**config.mk**
```make
export PLATFORM = asap7
export DESIGN_NAME = pot_scan_ctrl_flat
export DESIGN_NICKNAME = d
export VERILOG_FILES = /design/src/rtl/pot_scan_ctrl_pkg.sv /design/src/rtl/pot_scan_ctrl_if.sv /design/src/rtl/pot_scan_ctrl.sv /design/src/flat_wrapper.sv
export SDC_FILE = /design/constraint.sdc
export NUM_CORES = 1
export LEC_CHECK = 0
export BUFFER_PORTS_ARGS = -buffer_cell BUFx4_ASAP7_75t_R
export CELL_PAD_IN_SITES_DETAIL_PLACEMENT = 0
export CELL_PAD_IN_SITES_GLOBAL_PLACEMENT = 1
export CORE_MARGIN = 1
export CORE_UTILIZATION = 35
export CORNER = BC
export CTS_BUF_LIST = BUFx2_ASAP7_75t_R BUFx4_ASAP7_75t_R BUFx8_ASAP7_75t_R
export CTS_CLUSTER_DIAMETER = 8
export DETAILED_ROUTE_END_ITERATION = 8
export MAX_ROUTING_LAYER = M5
export PLACE_DENSITY_LB_ADDON = 0.2
export SETUP_SLACK_MARGIN = 20.0
export SLEW_MARGIN = 25
export SYNTH_ARGS = -nofsm -noshare
export SYNTH_HDL_FRONTEND = slang
export SYNTH_SLANG_ARGS = --single-unit
export TNS_END_PERCENT = 20
```
**constraint.sdc**
```tcl
# times in ps, capacitances in fF
create_clock -name clk -period 210 [get_ports clk]
set_input_delay 42 -clock clk [delete_from_list [all_inputs] [get_ports clk]]
set_output_delay 42 -clock clk [all_outputs]
set_load 0.5 [all_outputs]
```
**src/rtl/pot_scan_ctrl_pkg.sv**
```systemverilog
// Shared types and constants for the equalizer pot scanner: FSM states, slot
// order and the slot-to-A2D-channel map.
package eq_pkg;

  typedef enum logic [1:0] {
    IDLE  = 2'd0,
    START = 2'd1,
    WAIT  = 2'd2,
    GAP   = 2'd3
  } state_e;

  typedef enum logic [2:0] {
    SLOT_LP  = 3'd0,
    SLOT_B1  = 3'd1,
    SLOT_B2  = 3'd2,
    SLOT_B3  = 3'd3,
    SLOT_HP  = 3'd4,
    SLOT_VOL = 3'd5
  } slot_e;

  localparam int NUM_POTS = 6;

  // A2D channel wired to each pot, indexed by slot.
  localparam logic [2:0] CHNL_MAP [NUM_POTS] = '{3'd1, 3'd0, 3'd4, 3'd2, 3'd3, 3'd7};

  function automatic slot_e next_slot(slot_e s);
    return (s == SLOT_VOL) ? SLOT_LP : slot_e'(s + 3'd1);
  endfunction

  function automatic logic [2:0] chnl_of(slot_e s);
    return (s > SLOT_VOL) ? CHNL_MAP[0] : CHNL_MAP[int'(s)];
  endfunction

endpackage

```
**src/rtl/pot_scan_ctrl_if.sv**
```systemverilog
// A2D conversion handshake: strt_cnv/chnnl request, cnv_cmplt/res completion.
// strt_cnv is a one-cycle request; res is only meaningful while cnv_cmplt=1.
interface pot_scan_ctrl_if;
  logic        strt_cnv;
  logic [2:0]  chnnl;
  logic        cnv_cmplt;
  logic [11:0] res;

  modport master (output strt_cnv, output chnnl, input cnv_cmplt, input res);
  modport slave  (input strt_cnv, input chnnl, output cnv_cmplt, output res);
endinterface

```
**src/rtl/pot_scan_ctrl.sv**
```systemverilog
// Round-robin owner of the shared A2D: converts the six pot channels in turn,
// latches each result into its pot register and flags conversion timeouts.
module pot_scan_ctrl
  import eq_pkg::*;
#(
  parameter int SETTLE_CYCLES  = 64,
  parameter int TIMEOUT_CYCLES = 1024
) (
  input  logic              clk,
  input  logic              rst_n,
  input  logic              scan_en,
  input  logic              clr_err,
  pot_scan_ctrl_if.master   a2d,
  output logic [11:0]       LP_pot,
  output logic [11:0]       B1_pot,
  output logic [11:0]       B2_pot,
  output logic [11:0]       B3_pot,
  output logic [11:0]       HP_pot,
  output logic [11:0]       VOL_pot,
  output logic              scan_done,
  output logic              err_flag,
  output state_e            dbg_state_o
);

  localparam int CNT_MAX = (SETTLE_CYCLES > TIMEOUT_CYCLES) ? SETTLE_CYCLES : TIMEOUT_CYCLES;
  localparam int CNT_W   = (CNT_MAX > 1) ? $clog2(CNT_MAX) : 1;
  localparam logic [CNT_W-1:0] SETTLE_LAST  = CNT_W'(SETTLE_CYCLES - 1);
  localparam logic [CNT_W-1:0] TIMEOUT_LAST = CNT_W'(TIMEOUT_CYCLES - 1);

  state_e            state_q, state_d;
  slot_e             slot_q, slot_d;
  logic [CNT_W-1:0]  cnt_q, cnt_d;
  logic [2:0]        chnl_q;
  logic              err_q, err_d;
  logic [11:0]       pot_q [NUM_POTS];
  logic              capture;
  logic              strt;
  logic              done;

  always_ff @(posedge clk or negedge rst_n) begin
    if (!rst_n) begin
      state_q <= IDLE;
      slot_q  <= SLOT_LP;
      cnt_q   <= '0;
      chnl_q  <= CHNL_MAP[0];
      err_q   <= 1'b0;
    end else begin
      state_q <= state_d;
      slot_q  <= slot_d;
      cnt_q   <= cnt_d;
      chnl_q  <= chnl_of(slot_d);
      err_q   <= err_d;
    end
  end

  // One shared counter: conversion timeout in WAIT, settling time in GAP.
  always_comb begin
    state_d = state_q;
    slot_d  = slot_q;
    cnt_d   = cnt_q;
    err_d   = err_q;
    capture = 1'b0;
    strt    = 1'b0;
    done    = 1'b0;
    if (clr_err) err_d = 1'b0;
    unique case (state_q)
      IDLE: begin
        if (scan_en) state_d = START;
      end
      START: begin
        strt    = 1'b1;
        cnt_d   = '0;
        state_d = WAIT;
      end
      WAIT: begin
        cnt_d = cnt_q + 1'b1;
        if (a2d.cnv_cmplt) begin
          capture = 1'b1;
          cnt_d   = '0;
          state_d = GAP;
        end else if (cnt_q == TIMEOUT_LAST) begin
          err_d   = 1'b1;
          cnt_d   = '0;
          state_d = GAP;
        end
      end
      GAP: begin
        cnt_d = cnt_q + 1'b1;
        if (cnt_q == SETTLE_LAST) begin
          slot_d  = next_slot(slot_q);
          done    = (slot_q == SLOT_VOL);
          cnt_d   = '0;
          state_d = scan_en ? START : IDLE;
        end
      end
      default: state_d = IDLE;
    endcase
  end

  // Pot bank: only the register of the slot under conversion is written.
  always_ff @(posedge clk or negedge rst_n) begin
    if (!rst_n) begin
      for (int i = 0; i < NUM_POTS; i++) pot_q[i] <= 12'h000;
    end else begin
      for (int i = 0; i < NUM_POTS; i++) begin
        if (capture && (int'(slot_q) == i)) pot_q[i] <= a2d.res;
      end
    end
  end

  assign a2d.strt_cnv = strt;
  assign a2d.chnnl    = chnl_q;
  assign scan_done    = done;
  assign err_flag     = err_q;
  assign dbg_state_o  = state_q;

  assign LP_pot  = pot_q[SLOT_LP];
  assign B1_pot  = pot_q[SLOT_B1];
  assign B2_pot  = pot_q[SLOT_B2];
  assign B3_pot  = pot_q[SLOT_B3];
  assign HP_pot  = pot_q[SLOT_HP];
  assign VOL_pot = pot_q[SLOT_VOL];

endmodule
```
**src/flat_wrapper.sv**
```systemverilog
// flat-port wrapper written by rule: the top's interface ports become plain ports
module pot_scan_ctrl_flat import eq_pkg::*;
#(
  parameter int SETTLE_CYCLES  = 64,
  parameter int TIMEOUT_CYCLES = 1024
)
  (clk, rst_n, scan_en, clr_err, LP_pot, B1_pot, B2_pot, B3_pot, HP_pot, VOL_pot, scan_done, err_flag, dbg_state_o, a2d_strt_cnv, a2d_chnnl, a2d_cnv_cmplt, a2d_res);
  pot_scan_ctrl_if a2d_i ();
  input  logic clk;
  input  logic rst_n;
  input  logic scan_en;
  input  logic clr_err;
  output logic [11:0] LP_pot;
  output logic [11:0] B1_pot;
  output logic [11:0] B2_pot;
  output logic [11:0] B3_pot;
  output logic [11:0] HP_pot;
  output logic [11:0] VOL_pot;
  output logic scan_done;
  output logic err_flag;
  output state_e dbg_state_o;
  output wire logic [$bits(a2d_i.strt_cnv)-1:0] a2d_strt_cnv;
  output wire logic [$bits(a2d_i.chnnl)-1:0] a2d_chnnl;
  input wire logic [$bits(a2d_i.cnv_cmplt)-1:0] a2d_cnv_cmplt;
  input wire logic [$bits(a2d_i.res)-1:0] a2d_res;
  assign a2d_strt_cnv = a2d_i.strt_cnv;
  assign a2d_chnnl = a2d_i.chnnl;
  assign a2d_i.cnv_cmplt = a2d_cnv_cmplt;
  assign a2d_i.res = a2d_res;
  pot_scan_ctrl #(.SETTLE_CYCLES(SETTLE_CYCLES), .TIMEOUT_CYCLES(TIMEOUT_CYCLES)) u_core (.clk(clk), .rst_n(rst_n), .scan_en(scan_en), .clr_err(clr_err), .a2d(a2d_i), .LP_pot(LP_pot), .B1_pot(B1_pot), .B2_pot(B2_pot), .B3_pot(B3_pot), .HP_pot(HP_pot), .VOL_pot(VOL_pot), .scan_done(scan_done), .err_flag(err_flag), .dbg_state_o(dbg_state_o));
endmodule
```
==> results of run 1 <==
-- critical path, cell delays in order (launching register included) --
cell	delay (ps)
DFFASRHQNx1_ASAP7_75t_R	46
AND4x2_ASAP7_75t_R	31
AND4x1_ASAP7_75t_R	22
AND4x1_ASAP7_75t_R	24
BUFx4f_ASAP7_75t_R	13
-- worst max path at each step --
| stage | from | endpoint | slack [ps] | cells past startpoint |
|---|---|---|---|---|
| final | u_core.cnt_q[8] | scan_done | -18 | 4 |
| after global routing | u_core.cnt_q[8] | scan_done | -24 | 4 |
| after CTS | u_core.cnt_q[8] | scan_done | -21 | 4 |
| after detailed placement | u_core.dbg_state_o[0] | u_core.cnt_q[4] | 16 | 4 |
| after global placement | u_core.dbg_state_o[0] | u_core.cnt_q[5] | 20 | 4 |
| after floorplan | u_core.cnt_q[2] | u_core.a2d.chnnl[2] | 17 | 5 |
-- synthesized netlist by cell type, drive strengths merged (5+ instances only) --
cell       instances
AND3               5
OR5                7
NOR2              28
DFFASRHQN         91
AND2               5
BUF               25
OA211              6
INV               86
OA21              50
OR2                6
OAI21              5
OR3                6
OR4                5
AO21              28
NAND2             59
-- through the flow --
stage               hold slack (ps)  worst slack (ps)  std cells  cell area (um^2)  total power [mW]
global placement               40.1              19.8        713              79.8             0.601
detailed placement             39.9              15.7        713              79.8             0.601
CTS                            5.30             -20.9        738              82.4             0.951
global route                   2.63             -23.8        748              86.8             0.974
finish                         1.12             -17.9        748              86.8             0.941
floorplan                      16.2              16.8        523              66.9             0.565
-- cell families (layout without fill, tap and decap cells) --
logic type	after synthesis	after routing
and+or+nand+nor	131	131
buffers and inverters	111	238
AOI/OAI and AO/OA	96	96
DFF	91	91
xor gates and xnor gates	2	2
adders and majority gates	1	1
other	1	91
-- layout make-up --
class / instances / area share [%]
Clock inverter: 6 / 0.571
Multi-Input combinational cell: 230 / 29.3
Tap cell: 98 / 3.29
Clock buffer: 10 / 1.14
Timing Repair Buffer: 136 / 16.9
Sequential cell: 91 / 39.7
Inverter: 86 / 4.47
Tie cell: 91 / 4.58
-- power by group through the flow --
| stage | sequential, mW | clock [mW] | combinational (mW) |
|---|---|---|---|
| final | 0.531 | 0.357 | 0.0529 |
| after global routing | 0.531 | 0.386 | 0.0572 |
| after CTS | 0.531 | 0.367 | 0.0528 |
| after detailed placement | 0.548 | 0 | 0.0523 |
| after global placement | 0.548 | 0 | 0.0525 |
| after floorplan | 0.549 | 0 | 0.0162 |
-- registers in the layout (all words and copies together) (netlist names) --
| signal | count |
|---|---|
| u_core.B2_pot | 12 |
| u_core.a2d.chnnl | 3 |
| u_core.B3_pot | 12 |
| u_core.B1_pot | 12 |
| u_core.LP_pot | 12 |
| u_core.dbg_state_o | 2 |
| u_core.HP_pot | 12 |
| u_core.cnt_q | 10 |
| u_core.slot_q | 3 |
| u_core.err_flag | 1 |
| u_core.VOL_pot | 12 |
-- routing by layer --
metal	routed length, um	vias up	share of wire [%]	track usage (%)
M2	528	2475	40	16.0
M6	0	0	0	-
M5	60	0	4.5	2.95
M3	669	211	50	13.8
M4	74	67	5.6	1.73
M1	-	1689	-	-
M7	0	-	0	-
-- timing repair --
action                                  in CTS  in global routing
gates cloned                                 0                  1
endpoints found under the setup margin      14                 40
hold buffers                                 1                  0
pin swaps                                   15                 65
hold endpoints to repair                     1                  0
setup buffers                                8                  9
gates resized for setup                     15                 71
==> metrics.txt, run 1 <==
# TYPE chip_impl_metric gauge
chip_impl_metric{name="slew_violations",unit=""} 0
chip_impl_metric{name="hpwlAfterDp",unit="um"} 986
chip_impl_metric{name="final-seq-area",unit="um^2"} 34.5
chip_impl_metric{name="max_slew.worst_pin.slew",unit="ps"} 101
chip_impl_metric{name="netlist_area",unit="um^2"} 62.9
chip_impl_metric{name="setup.reg_to_reg.worst_slack",unit="ps"} 0.5
chip_impl_info{name="status",value="finished, violations left"} 1
chip_impl_metric{name="synthesis.area_per_instance",unit="um^2"} 0.145
chip_impl_metric{name="detailroute.via_count",unit=""} 4442
chip_impl_metric{name="fin_nets",unit=""} 662
chip_impl_metric{name="power.leakage",unit="nW"} 66.8
chip_impl_metric{name="initial_utilization",unit="%"} 35.7
chip_impl_metric{name="antennaDiodeCount",unit=""} 0
chip_impl_info{name="violations_in_the_final_reports",value="setup timing"} 1
chip_impl_metric{name="synth_seq_area_share",unit="%"} 54.8
chip_impl_metric{name="sw_frac_of_total",unit="%"} 28.8
chip_impl_metric{name="synth_adder_area_share",unit="%"} 0.208
chip_impl_metric{name="drc",unit=""} 0
chip_impl_metric{name="pwr_density_cell",unit="nW/um^2"} 10800
chip_impl_metric{name="synth-seq-cells",unit=""} 91
chip_impl_info{name="yosys_most_used_dff",value="DFFASRHQNx1_ASAP7_75t_R"} 1
chip_impl_metric{name="die-width",unit="um"} 15.4
chip_impl_metric{name="setup_violations_final",unit=""} 1
chip_impl_metric{name="clock_slew_at_the_register_clock_pins_of_the_worst_setup_and_hold_paths",unit="ps"} 21
chip_impl_info{name="crit_path_start_kind",value="register"} 1
chip_impl_metric{name="numCtsBuffers",unit=""} 9
chip_impl_info{name="layout_commonest_cell",value="BUFx4_ASAP7_75t_R"} 1
chip_impl_info{name="combinational_family_with_the_most_area_after_synthesis",value="simple AND/OR/NAND/NOR gates"} 1
chip_impl_metric{name="worst_r2r_path_depth",unit=""} 6
chip_impl_metric{name="multiInputGateArea",unit="um^2"} 25.5
chip_impl_metric{name="port_buffers",unit=""} 96
chip_impl_metric{name="clk_latency",unit="ps"} 48
chip_impl_metric{name="skew",unit="ps"} 3.00
chip_impl_info{name="final_cell_mix",value="BUFx4_ASAP7_75t_R, DFFASRHQNx1_ASAP7_75t_R, TIEHIx1_ASAP7_75t_R"} 1
chip_impl_metric{name="post_synthesis_async_set_or_reset_flop_share",unit="%"} 100
chip_impl_metric{name="timing_hold_violations_final",unit=""} 0
chip_impl_metric{name="totalWireLength",unit="um"} 1330
chip_impl_metric{name="yosysUniqueCellTypes",unit=""} 33
chip_impl_metric{name="first_pass_iters",unit=""} 3
chip_impl_metric{name="timing.fmax",unit="MHz"} 4390
chip_impl_info{name="rsz0062_at_grt",value="true"} 1
chip_impl_metric{name="route.detailed.vias_per_inst",unit=""} 5.94
chip_impl_metric{name="synthXorXnorAreaFrac",unit="%"} 0.510
chip_impl_metric{name="top_ports",unit=""} 97
chip_impl_metric{name="p_int",unit="mW"} 0.670
chip_impl_metric{name="critical_path_data_arrival_time",unit="ps"} 186
chip_impl_metric{name="grt_start_max_net_pins",unit=""} 43
chip_impl_metric{name="detail_route.iter0.violations",unit=""} 83
chip_impl_metric{name="synthToLayoutAreaGrowth",unit="%"} 37.9
chip_impl_metric{name="postLayoutCoreUtil",unit="%"} 49.2
chip_impl_metric{name="timing.max_slew.rel_slack",unit="%"} 68.3
chip_impl_metric{name="layout_cell_share_with_drive_strength_beyond_1",unit="%"} 42.5
chip_impl_metric{name="grt_first_pass_wirelength",unit="um"} 2160
chip_impl_metric{name="grt_pass1_vias",unit=""} 4172
chip_impl_metric{name="ir_worst_vdd",unit="mV"} 3.60
chip_impl_info{name="synth_area_leader_cell",value="DFFASRHQNx1_ASAP7_75t_R"} 1
chip_impl_metric{name="grt.overflow.total",unit=""} 0
chip_impl_info{name="clock-root-buffer",value="BUFx4_ASAP7_75t_R"} 1
chip_impl_info{name="capturing_point_of_the_worst_reg2reg_path",value="u_core.B3_pot[5]"} 1
chip_impl_metric{name="fp.dieH",unit="um"} 15.4
chip_impl_metric{name="fin_crit",unit="ps"} 228
chip_impl_info{name="endpoint_kind",value="primary output"} 1
chip_impl_metric{name="seq_power_share",unit="%"} 56.4
chip_impl_metric{name="p_switching",unit="mW"} 0.271
chip_impl_metric{name="filler_cell_count",unit=""} 950
chip_impl_metric{name="global_route.usage.total",unit="%"} 9.14
chip_impl_metric{name="htreeDepth",unit=""} 3
chip_impl_info{name="reg2reg_from",value="u_core.dbg_state_o[1]"} 1
chip_impl_metric{name="design.core.area",unit="um^2"} 176
chip_impl_metric{name="totalNegativeSetupSlack",unit="ps"} -17.9
chip_impl_info{name="min_path_type",value="in -> async"} 1
chip_impl_info{name="classification_of_the_worst_setup_path",value="reg -> out"} 1
chip_impl_metric{name="power_frac_clock",unit="%"} 37.9
chip_impl_metric{name="synth-simple-area-share",unit="%"} 19.5
chip_impl_metric{name="detail_route.wl_per_cell",unit="um"} 1.78
chip_impl_metric{name="worst_ep_required_time",unit="ps"} 168
chip_impl_metric{name="place.gp.congestion",unit=""} 0.597
chip_impl_metric{name="ant_nets",unit=""} 0
chip_impl_metric{name="yosys.area.top_type_share",unit="%"} 54.8
chip_impl_info{name="synth.top_cells.by_area",value="DFFASRHQNx1_ASAP7_75t_R, NAND2x1_ASAP7_75t_R, OA21x2_ASAP7_75t_R"} 1
chip_impl_metric{name="cap_viol_max_count",unit=""} 0
chip_impl_metric{name="maximum_fanout_count_along_the_critical_path",unit=""} 3
chip_impl_metric{name="die_area",unit="um^2"} 237
chip_impl_metric{name="setup_ws",unit="ps"} -17.9
chip_impl_metric{name="synth_compound_gate_area_share",unit="%"} 15.8
chip_impl_metric{name="synth_cells",unit=""} 433
chip_impl_info{name="cts_tree",value="done"} 1
chip_impl_metric{name="max-clock-path-buffers",unit=""} 2
chip_impl_metric{name="rows",unit=""} 49
chip_impl_metric{name="cts_sinks",unit=""} 91
chip_impl_metric{name="timing.final.crit_share",unit="%"} 109
chip_impl_metric{name="share_comb_of_total_power",unit="%"} 5.6
chip_impl_metric{name="synthesis.yosys.warnings",unit=""} 1
No activity file was read; power rests on OpenSTA's default activity.
==> run 2: changes to the inputs <==
--- a/config.mk
+++ b/config.mk
@@ -16,7 +16,7 @@
 export DETAILED_ROUTE_END_ITERATION = 8
 export MAX_ROUTING_LAYER = M5
 export PLACE_DENSITY_LB_ADDON = 0.2
-export SETUP_SLACK_MARGIN = 20.0
+export SETUP_SLACK_MARGIN = 5.0
 export SLEW_MARGIN = 25
 export SYNTH_ARGS = -nofsm -noshare
 export SYNTH_HDL_FRONTEND = slang
==> run 2 against run 1 <==
Against the previous run: the run still ends with setup timing unresolved; non-clock buffer count fell by 10; critical path depth did not move; total power rose by 0.55%; final cell count fell by 1.3%; worst hold slack improved by 3.4 ps; clock power rose by 1%; clock skew fell by 0.15 ps; utilization fell by 2.4 points; combinational power fell by 2%; sequential power barely moved; maximum frequency rose by 0.48%.
==> metrics.txt, run 2 (synthesized netlist as in run 1, its figures left out) <==
# TYPE chip_impl_metric gauge
chip_impl_metric{name="antennaDiodeCount",unit=""} 0
chip_impl_metric{name="grt_pass1_vias",unit=""} 4110
chip_impl_info{name="classification_of_the_worst_setup_path",value="reg -> out"} 1
chip_impl_metric{name="finalPower",unit="mW"} 0.946
chip_impl_metric{name="ant_nets",unit=""} 0
chip_impl_metric{name="synthToLayoutAreaGrowth",unit="%"} 31.2
chip_impl_metric{name="hpwlAfterDp",unit="um"} 964
chip_impl_metric{name="multiInputGateArea",unit="um^2"} 23.0
chip_impl_metric{name="htreeDepth",unit=""} 3
chip_impl_metric{name="design.core.area",unit="um^2"} 176
chip_impl_metric{name="setup_ws",unit="ps"} -16.8
chip_impl_metric{name="detailroute.via_count",unit=""} 4357
chip_impl_metric{name="max_slew.worst_pin.slew",unit="ps"} 93.1
chip_impl_metric{name="final-seq-area",unit="um^2"} 34.5
chip_impl_metric{name="timing_hold_violations_final",unit=""} 0
chip_impl_info{name="violations_in_the_final_reports",value="setup timing"} 1
chip_impl_metric{name="drc",unit=""} 0
chip_impl_info{name="status",value="finished, violations left"} 1
chip_impl_metric{name="totalWireLength",unit="um"} 1310
chip_impl_metric{name="critical_path_data_arrival_time",unit="ps"} 185
chip_impl_metric{name="die-width",unit="um"} 15.4
chip_impl_metric{name="fp.dieH",unit="um"} 15.4
chip_impl_metric{name="preCtsSetupSlack",unit="ps"} 15.0
chip_impl_metric{name="timing.fmax",unit="MHz"} 4410
chip_impl_metric{name="initial_utilization",unit="%"} 35.7
chip_impl_metric{name="global_route.usage.total",unit="%"} 8.89
chip_impl_metric{name="fin_worst_hold_slack",unit="ps"} 4.54
chip_impl_metric{name="port_buffers",unit=""} 96
chip_impl_metric{name="fin_crit",unit="ps"} 227
chip_impl_info{name="crit_path_start_kind",value="register"} 1
chip_impl_metric{name="slew_violations",unit=""} 0
chip_impl_metric{name="grt_start_max_net_pins",unit=""} 43
chip_impl_info{name="clock-root-buffer",value="BUFx4_ASAP7_75t_R"} 1
chip_impl_metric{name="rows",unit=""} 49
chip_impl_metric{name="timing.max_slew.rel_slack",unit="%"} 70.9
chip_impl_info{name="endpoint_kind",value="primary output"} 1
chip_impl_metric{name="setup_violations_final",unit=""} 1
chip_impl_metric{name="clock_slew_at_the_register_clock_pins_of_the_worst_setup_and_hold_paths",unit="ps"} 19
chip_impl_info{name="min_path_type",value="in -> async"} 1
chip_impl_metric{name="pwr_density_cell",unit="nW/um^2"} 11500
chip_impl_metric{name="filler_cell_count",unit=""} 953
chip_impl_metric{name="grt_first_pass_wirelength",unit="um"} 2100
chip_impl_metric{name="ir_worst_vdd",unit="mV"} 3.43
chip_impl_metric{name="clk_latency",unit="ps"} 47
chip_impl_info{name="cts_tree",value="done"} 1
chip_impl_metric{name="timing.final.crit_share",unit="%"} 108
chip_impl_metric{name="power.leakage",unit="nW"} 59.3
chip_impl_metric{name="place.gp.congestion",unit=""} 0.605
chip_impl_metric{name="totalNegativeSetupSlack",unit="ps"} -16.8
chip_impl_metric{name="detail_route.iter0.violations",unit=""} 98
chip_impl_metric{name="numCtsBuffers",unit=""} 9
chip_impl_metric{name="route.detailed.vias_per_inst",unit=""} 5.90
chip_impl_info{name="final_cell_mix",value="BUFx4_ASAP7_75t_R, DFFASRHQNx1_ASAP7_75t_R, TIEHIx1_ASAP7_75t_R"} 1
chip_impl_metric{name="cts_sinks",unit=""} 91
chip_impl_metric{name="skew",unit="ps"} 2.85
chip_impl_metric{name="fin_nets",unit=""} 652
chip_impl_metric{name="layout_cell_share_with_drive_strength_beyond_1",unit="%"} 34.7
chip_impl_metric{name="cap_viol_max_count",unit=""} 0
chip_impl_metric{name="worst_ep_required_time",unit="ps"} 168
chip_impl_metric{name="grt.overflow.total",unit=""} 0
chip_impl_info{name="rsz0062_at_grt",value="true"} 1
chip_impl_metric{name="die_area",unit="um^2"} 237
chip_impl_metric{name="first_pass_iters",unit=""} 3
chip_impl_info{name="layout_commonest_cell",value="BUFx4_ASAP7_75t_R"} 1
chip_impl_metric{name="maximum_fanout_count_along_the_critical_path",unit=""} 3
chip_impl_metric{name="top_ports",unit=""} 97
chip_impl_metric{name="max-clock-path-buffers",unit=""} 2
chip_impl_metric{name="detail_route.wl_per_cell",unit="um"} 1.78
run 2: changes by cell type in the layout (fill, tap and decap cells not counted), sizes merged:
cell	delta
BUF	-6
INV	-4
run 2: power breakdown:
group / total [mW] / internal [mW] / switching, mW
Sequential: 0.532 / 0.532 / 0.0000000000000000246
Clock: 0.362 / 0.152 / 0.210
Combinational: 0.0521 / 0.0122 / 0.0398
run 2: worst max-delay path, cell delays in order (launching register included):
cell and delay [ps]:
DFFASRHQNx1_ASAP7_75t_R 45, AND4x2_ASAP7_75t_R 31, AND4x1_ASAP7_75t_R 22, AND4x1_ASAP7_75t_R 25, BUFx4f_ASAP7_75t_R 14
run 2: per-layer routing:
| layer | GRT usage, % | wire length (um) | vias to the layer above |
|---|---|---|---|
| M4 | 1.42 | 74 | 65 |
| M7 | - | 0 | - |
| M6 | - | 0 | 0 |
| M3 | 13.4 | 644 | 216 |
| M1 | - | - | 1670 |
| M2 | 15.9 | 535 | 2406 |
| M5 | 2.78 | 57 | 0 |
run 2: cell type report:
cell class	instances	share of cell area, %
multi-input combinational	230	27.9
clock inverter	2	0.159
tap	98	3.46
clock buffer	14	1.68
tie	91	4.82
inverter	86	4.56
timing repair buffer	126	15.6
sequential	91	41.8
run 2: final timing paths:
| path | depth (start not counted) | end | startpoint | slack [ps] |
|---|---|---|---|---|
| worst max-delay path | 4 | scan_done | u_core.cnt_q[6] | -17 |
| worst min-delay path | 1 | u_core.slot_q[1] | rst_n | 5 |
| max in group asynchronous | 2 | u_core.HP_pot[3] | rst_n | 139 |
| min in group clk | 3 | u_core.err_flag | clr_err | 13 |
| worst max register to register | 7 | u_core.B3_pot[6] | u_core.dbg_state_o[0] | 4 |
| worst min register to register | 1 | u_core.err_flag | u_core.err_flag | 39 |
run 2: metrics by stage:
| stage | instance area, um^2 | std cells | util, % |
|---|---|---|---|
| after floorplan | 66.9 | 523 | - |
| after global placement | 79.8 | 713 | 45.2 |
| after global routing | 82.6 | 738 | 46.8 |
| final | 82.6 | 738 | 46.8 |
| after detailed placement | 79.8 | 713 | 45.2 |
| after CTS | 82.0 | 736 | 46.5 |
run 2: timing repair:
action,in CTS,in global routing
hold endpoints to repair,1,0
hold buffers,1,0
pin swaps,2,1
setup buffers,6,2
setup endpoints to repair,3,16
gates resized for setup,6,8
==> run 3: changes to the inputs <==
--- a/config.mk
+++ b/config.mk
@@ -16,7 +16,7 @@
 export DETAILED_ROUTE_END_ITERATION = 8
 export MAX_ROUTING_LAYER = M5
 export PLACE_DENSITY_LB_ADDON = 0.2
-export SETUP_SLACK_MARGIN = 5.0
+export SETUP_SLACK_MARGIN = 2.0
 export SLEW_MARGIN = 25
 export SYNTH_ARGS = -nofsm -noshare
 export SYNTH_HDL_FRONTEND = slang
==> run 3 against run 2 <==
Against the previous run: the run still ends with setup timing unresolved; via count decreased by 0.90%; setup slack got worse by 0.065 ps; count of clock-buffer cells in the layout unchanged; sequential cell count unchanged; largest power group unchanged; global-route usage unchanged; register-to-register slack improved by 3 ps; critical endpoint unchanged; critical path type unchanged; sequential share of layout area increased by 0.16 points; wire length decreased by 0.30%; combinational power about the same.
==> metrics.txt, run 3 (synthesized netlist as in run 1, its figures left out) <==
# TYPE chip_impl_metric gauge
chip_impl_metric{name="critical_path_data_arrival_time",unit="ps"} 185
chip_impl_metric{name="design.core.area",unit="um^2"} 176
chip_impl_metric{name="place.gp.congestion",unit=""} 0.605
chip_impl_metric{name="grt_pass1_vias",unit=""} 4110
chip_impl_metric{name="seq_power_share",unit="%"} 56.2
chip_impl_metric{name="detailroute.via_count",unit=""} 4318
chip_impl_info{name="rsz0062_at_grt",value="true"} 1
chip_impl_metric{name="p_int",unit="mW"} 0.696
chip_impl_info{name="endpoint_kind",value="primary output"} 1
chip_impl_metric{name="antennaDiodeCount",unit=""} 0
chip_impl_metric{name="ant_nets",unit=""} 0
chip_impl_info{name="cts_tree",value="done"} 1
chip_impl_metric{name="drc",unit=""} 0
chip_impl_metric{name="timing.final.crit_share",unit="%"} 108
chip_impl_metric{name="numPlacedInstances",unit=""} 713
chip_impl_metric{name="grt.overflow.total",unit=""} 0
chip_impl_metric{name="preCtsSetupSlack",unit="ps"} 15.0
chip_impl_metric{name="grt_first_pass_wirelength",unit="um"} 2100
chip_impl_metric{name="cap_viol_max_count",unit=""} 0
chip_impl_info{name="min_path_type",value="in -> async"} 1
chip_impl_metric{name="grt_start_max_net_pins",unit=""} 43
chip_impl_metric{name="slowest_delay",unit="ps"} 45
chip_impl_metric{name="synthToLayoutAreaGrowth",unit="%"} 30.6
chip_impl_info{name="crit_path_frequent_cell",value="AND4x1_ASAP7_75t_R"} 1
chip_impl_metric{name="first_pass_iters",unit=""} 3
chip_impl_metric{name="ir_worst_vdd",unit="mV"} 3.43
chip_impl_metric{name="setup_ws",unit="ps"} -16.9
chip_impl_metric{name="timing.fmax",unit="MHz"} 4410
chip_impl_metric{name="maximum_fanout_count_along_the_critical_path",unit=""} 3
chip_impl_metric{name="global_route.usage.total",unit="%"} 8.89
chip_impl_metric{name="timing.max_slew.rel_slack",unit="%"} 70.9
chip_impl_metric{name="max_slew.worst_pin.slew",unit="ps"} 93.1
chip_impl_metric{name="top_ports",unit=""} 97
chip_impl_metric{name="clock_slew_at_the_register_clock_pins_of_the_worst_setup_and_hold_paths",unit="ps"} 19
chip_impl_metric{name="layout_cell_share_with_drive_strength_beyond_1",unit="%"} 34.1
chip_impl_metric{name="worst_ep_required_time",unit="ps"} 168
chip_impl_metric{name="fin_crit",unit="ps"} 227
chip_impl_metric{name="sw_frac_of_total",unit="%"} 26.4
chip_impl_info{name="timing.critical_path.cells",value="AND4x2 > AND4x1 > AND4x1 > BUFx4f"} 1
chip_impl_metric{name="htreeDepth",unit=""} 3
chip_impl_metric{name="fp.dieH",unit="um"} 15.4
chip_impl_metric{name="timing_hold_violations_final",unit=""} 0
chip_impl_metric{name="max-clock-path-buffers",unit=""} 2
chip_impl_info{name="classification_of_the_worst_setup_path",value="reg -> out"} 1
chip_impl_metric{name="route.detailed.vias_per_inst",unit=""} 5.85
chip_impl_metric{name="power_frac_clock",unit="%"} 38.3
chip_impl_metric{name="fin_nets",unit=""} 652
chip_impl_metric{name="hpwlAfterDp",unit="um"} 964
chip_impl_metric{name="detail_route.iter0.violations",unit=""} 89
chip_impl_info{name="clock-root-buffer",value="BUFx4_ASAP7_75t_R"} 1
chip_impl_metric{name="totalWireLength",unit="um"} 1310
chip_impl_metric{name="cts_sinks",unit=""} 91
chip_impl_metric{name="finish.cell_count_without_fillers",unit=""} 738
chip_impl_metric{name="detail_route.wl_per_cell",unit="um"} 1.77
chip_impl_metric{name="port_buffers",unit=""} 96
chip_impl_metric{name="final_non_filler_cell_area",unit="um^2"} 82.2
chip_impl_info{name="status",value="finished, violations left"} 1
chip_impl_metric{name="initial_utilization",unit="%"} 35.7
chip_impl_info{name="violations_in_the_final_reports",value="setup timing"} 1
chip_impl_info{name="layout_commonest_cell",value="BUFx4_ASAP7_75t_R"} 1
chip_impl_metric{name="die-width",unit="um"} 15.4
chip_impl_metric{name="power.leakage",unit="nW"} 58.7
chip_impl_metric{name="p_switching",unit="mW"} 0.250
chip_impl_info{name="path_delay_family",value="simple AND/OR/NAND/NOR gates"} 1
chip_impl_metric{name="share_comb_of_total_power",unit="%"} 5.5
chip_impl_metric{name="numCtsBuffers",unit=""} 9
chip_impl_metric{name="skew",unit="ps"} 2.79
chip_impl_metric{name="slew_violations",unit=""} 0
chip_impl_metric{name="pwr_density_cell",unit="nW/um^2"} 11500
chip_impl_info{name="critical_path.slowest_cell",value="DFFASRHQNx1_ASAP7_75t_R"} 1
chip_impl_metric{name="die_area",unit="um^2"} 237
chip_impl_metric{name="totalNegativeSetupSlack",unit="ps"} -16.9
chip_impl_info{name="final_cell_mix",value="BUFx4_ASAP7_75t_R, DFFASRHQNx1_ASAP7_75t_R, TIEHIx1_ASAP7_75t_R"} 1
chip_impl_metric{name="clk_latency",unit="ps"} 47
chip_impl_metric{name="setup_violations_final",unit=""} 1
chip_impl_metric{name="rows",unit=""} 49
chip_impl_metric{name="worstPathBufferInverterCount",unit=""} 1
chip_impl_info{name="crit_path_start_kind",value="register"} 1
chip_impl_metric{name="dpl_cell_area",unit="um^2"} 79.8
[run 3: cell count changes in the layout (fill, tap and decap cells not counted)]
cell                 delta
AND2x2_ASAP7_75t_R      +1
AND2x4_ASAP7_75t_R      -1
BUFx4f_ASAP7_75t_R      +2
BUFx5_ASAP7_75t_R       -1
BUFx6f_ASAP7_75t_R      -1
NAND2x1_ASAP7_75t_R     +4
NAND2x2_ASAP7_75t_R     -4
[run 3: what timing repair did]
| action | CTS | global route |
|---|---|---|
| endpoints found under the setup margin | 3 | 5 |
| setup buffers | 6 | 2 |
| pin swaps | 2 | 1 |
| hold endpoints to repair | 1 | 0 |
| gates cloned | 0 | 0 |
| hold buffers | 1 | 0 |
| gates resized for setup | 4 | 3 |
[run 3: metal layers]
layer / GRT usage, % / wire (um)
M2: 15.9 / 542
M3: 13.4 / 643
M4: 1.42 / 66
M5: 2.78 / 57
M6: - / 0
M7: - / 0
[run 3: worst register-to-register path: stages (launching register included)]
cell and delay, ps:
DFFASRHQNx1_ASAP7_75t_R 47, BUFx3_ASAP7_75t_R 17, BUFx3_ASAP7_75t_R 18, NAND2x1_ASAP7_75t_R 10, OR5x1_ASAP7_75t_R 36, BUFx6f_ASAP7_75t_R 20, NAND2x1_ASAP7_75t_R 25, OA21x2_ASAP7_75t_R 17
[run 3: power groups by stage]
stage	clock network, mW	registers [mW]	logic (mW)
6_report	0.362	0.532	0.0520
5_1_grt	0.389	0.531	0.0561
4_1_cts	0.372	0.532	0.0523
3_5_place_dp	0	0.548	0.0518
3_3_place_gp	0	0.548	0.0519
2_1_floorplan	0	0.549	0.0162
[run 3: final timing paths]
path | start | to | slack [ps] | depth (start not counted)
max in group asynchronous | rst_n | u_core.HP_pot[3] | 139 | 2
worst max-delay path | u_core.cnt_q[8] | scan_done | -17 | 4
worst max register to register | u_core.dbg_state_o[0] | u_core.B3_pot[9] | 7 | 7
worst min register to register | u_core.err_flag | u_core.err_flag | 39 | 1
worst min-delay path | rst_n | u_core.slot_q[1] | 5 | 1
min in group clk | clr_err | u_core.err_flag | 13 | 3
[run 3: through the flow]
step	util, %	hold slack (ps)	total power [mW]
after floorplan	-	16.2	0.565
after global placement	45.2	39.7	0.600
after detailed placement	45.2	39.9	0.600
after CTS	46.4	5.93	0.957
after global routing	46.6	3.30	0.977
final	46.6	4.63	0.946
[run 3: area by class of cell]
cell class / count / area (um^2)
Tap cell: 98 / 2.86
Tie cell: 91 / 3.98
Clock buffer: 14 / 1.39
Fill cell: 949 / 94.2
Sequential cell: 91 / 34.5
Multi-Input combinational cell: 230 / 22.7
Clock inverter: 2 / 0.131
Timing Repair Buffer: 126 / 12.9
Inverter: 86 / 3.76
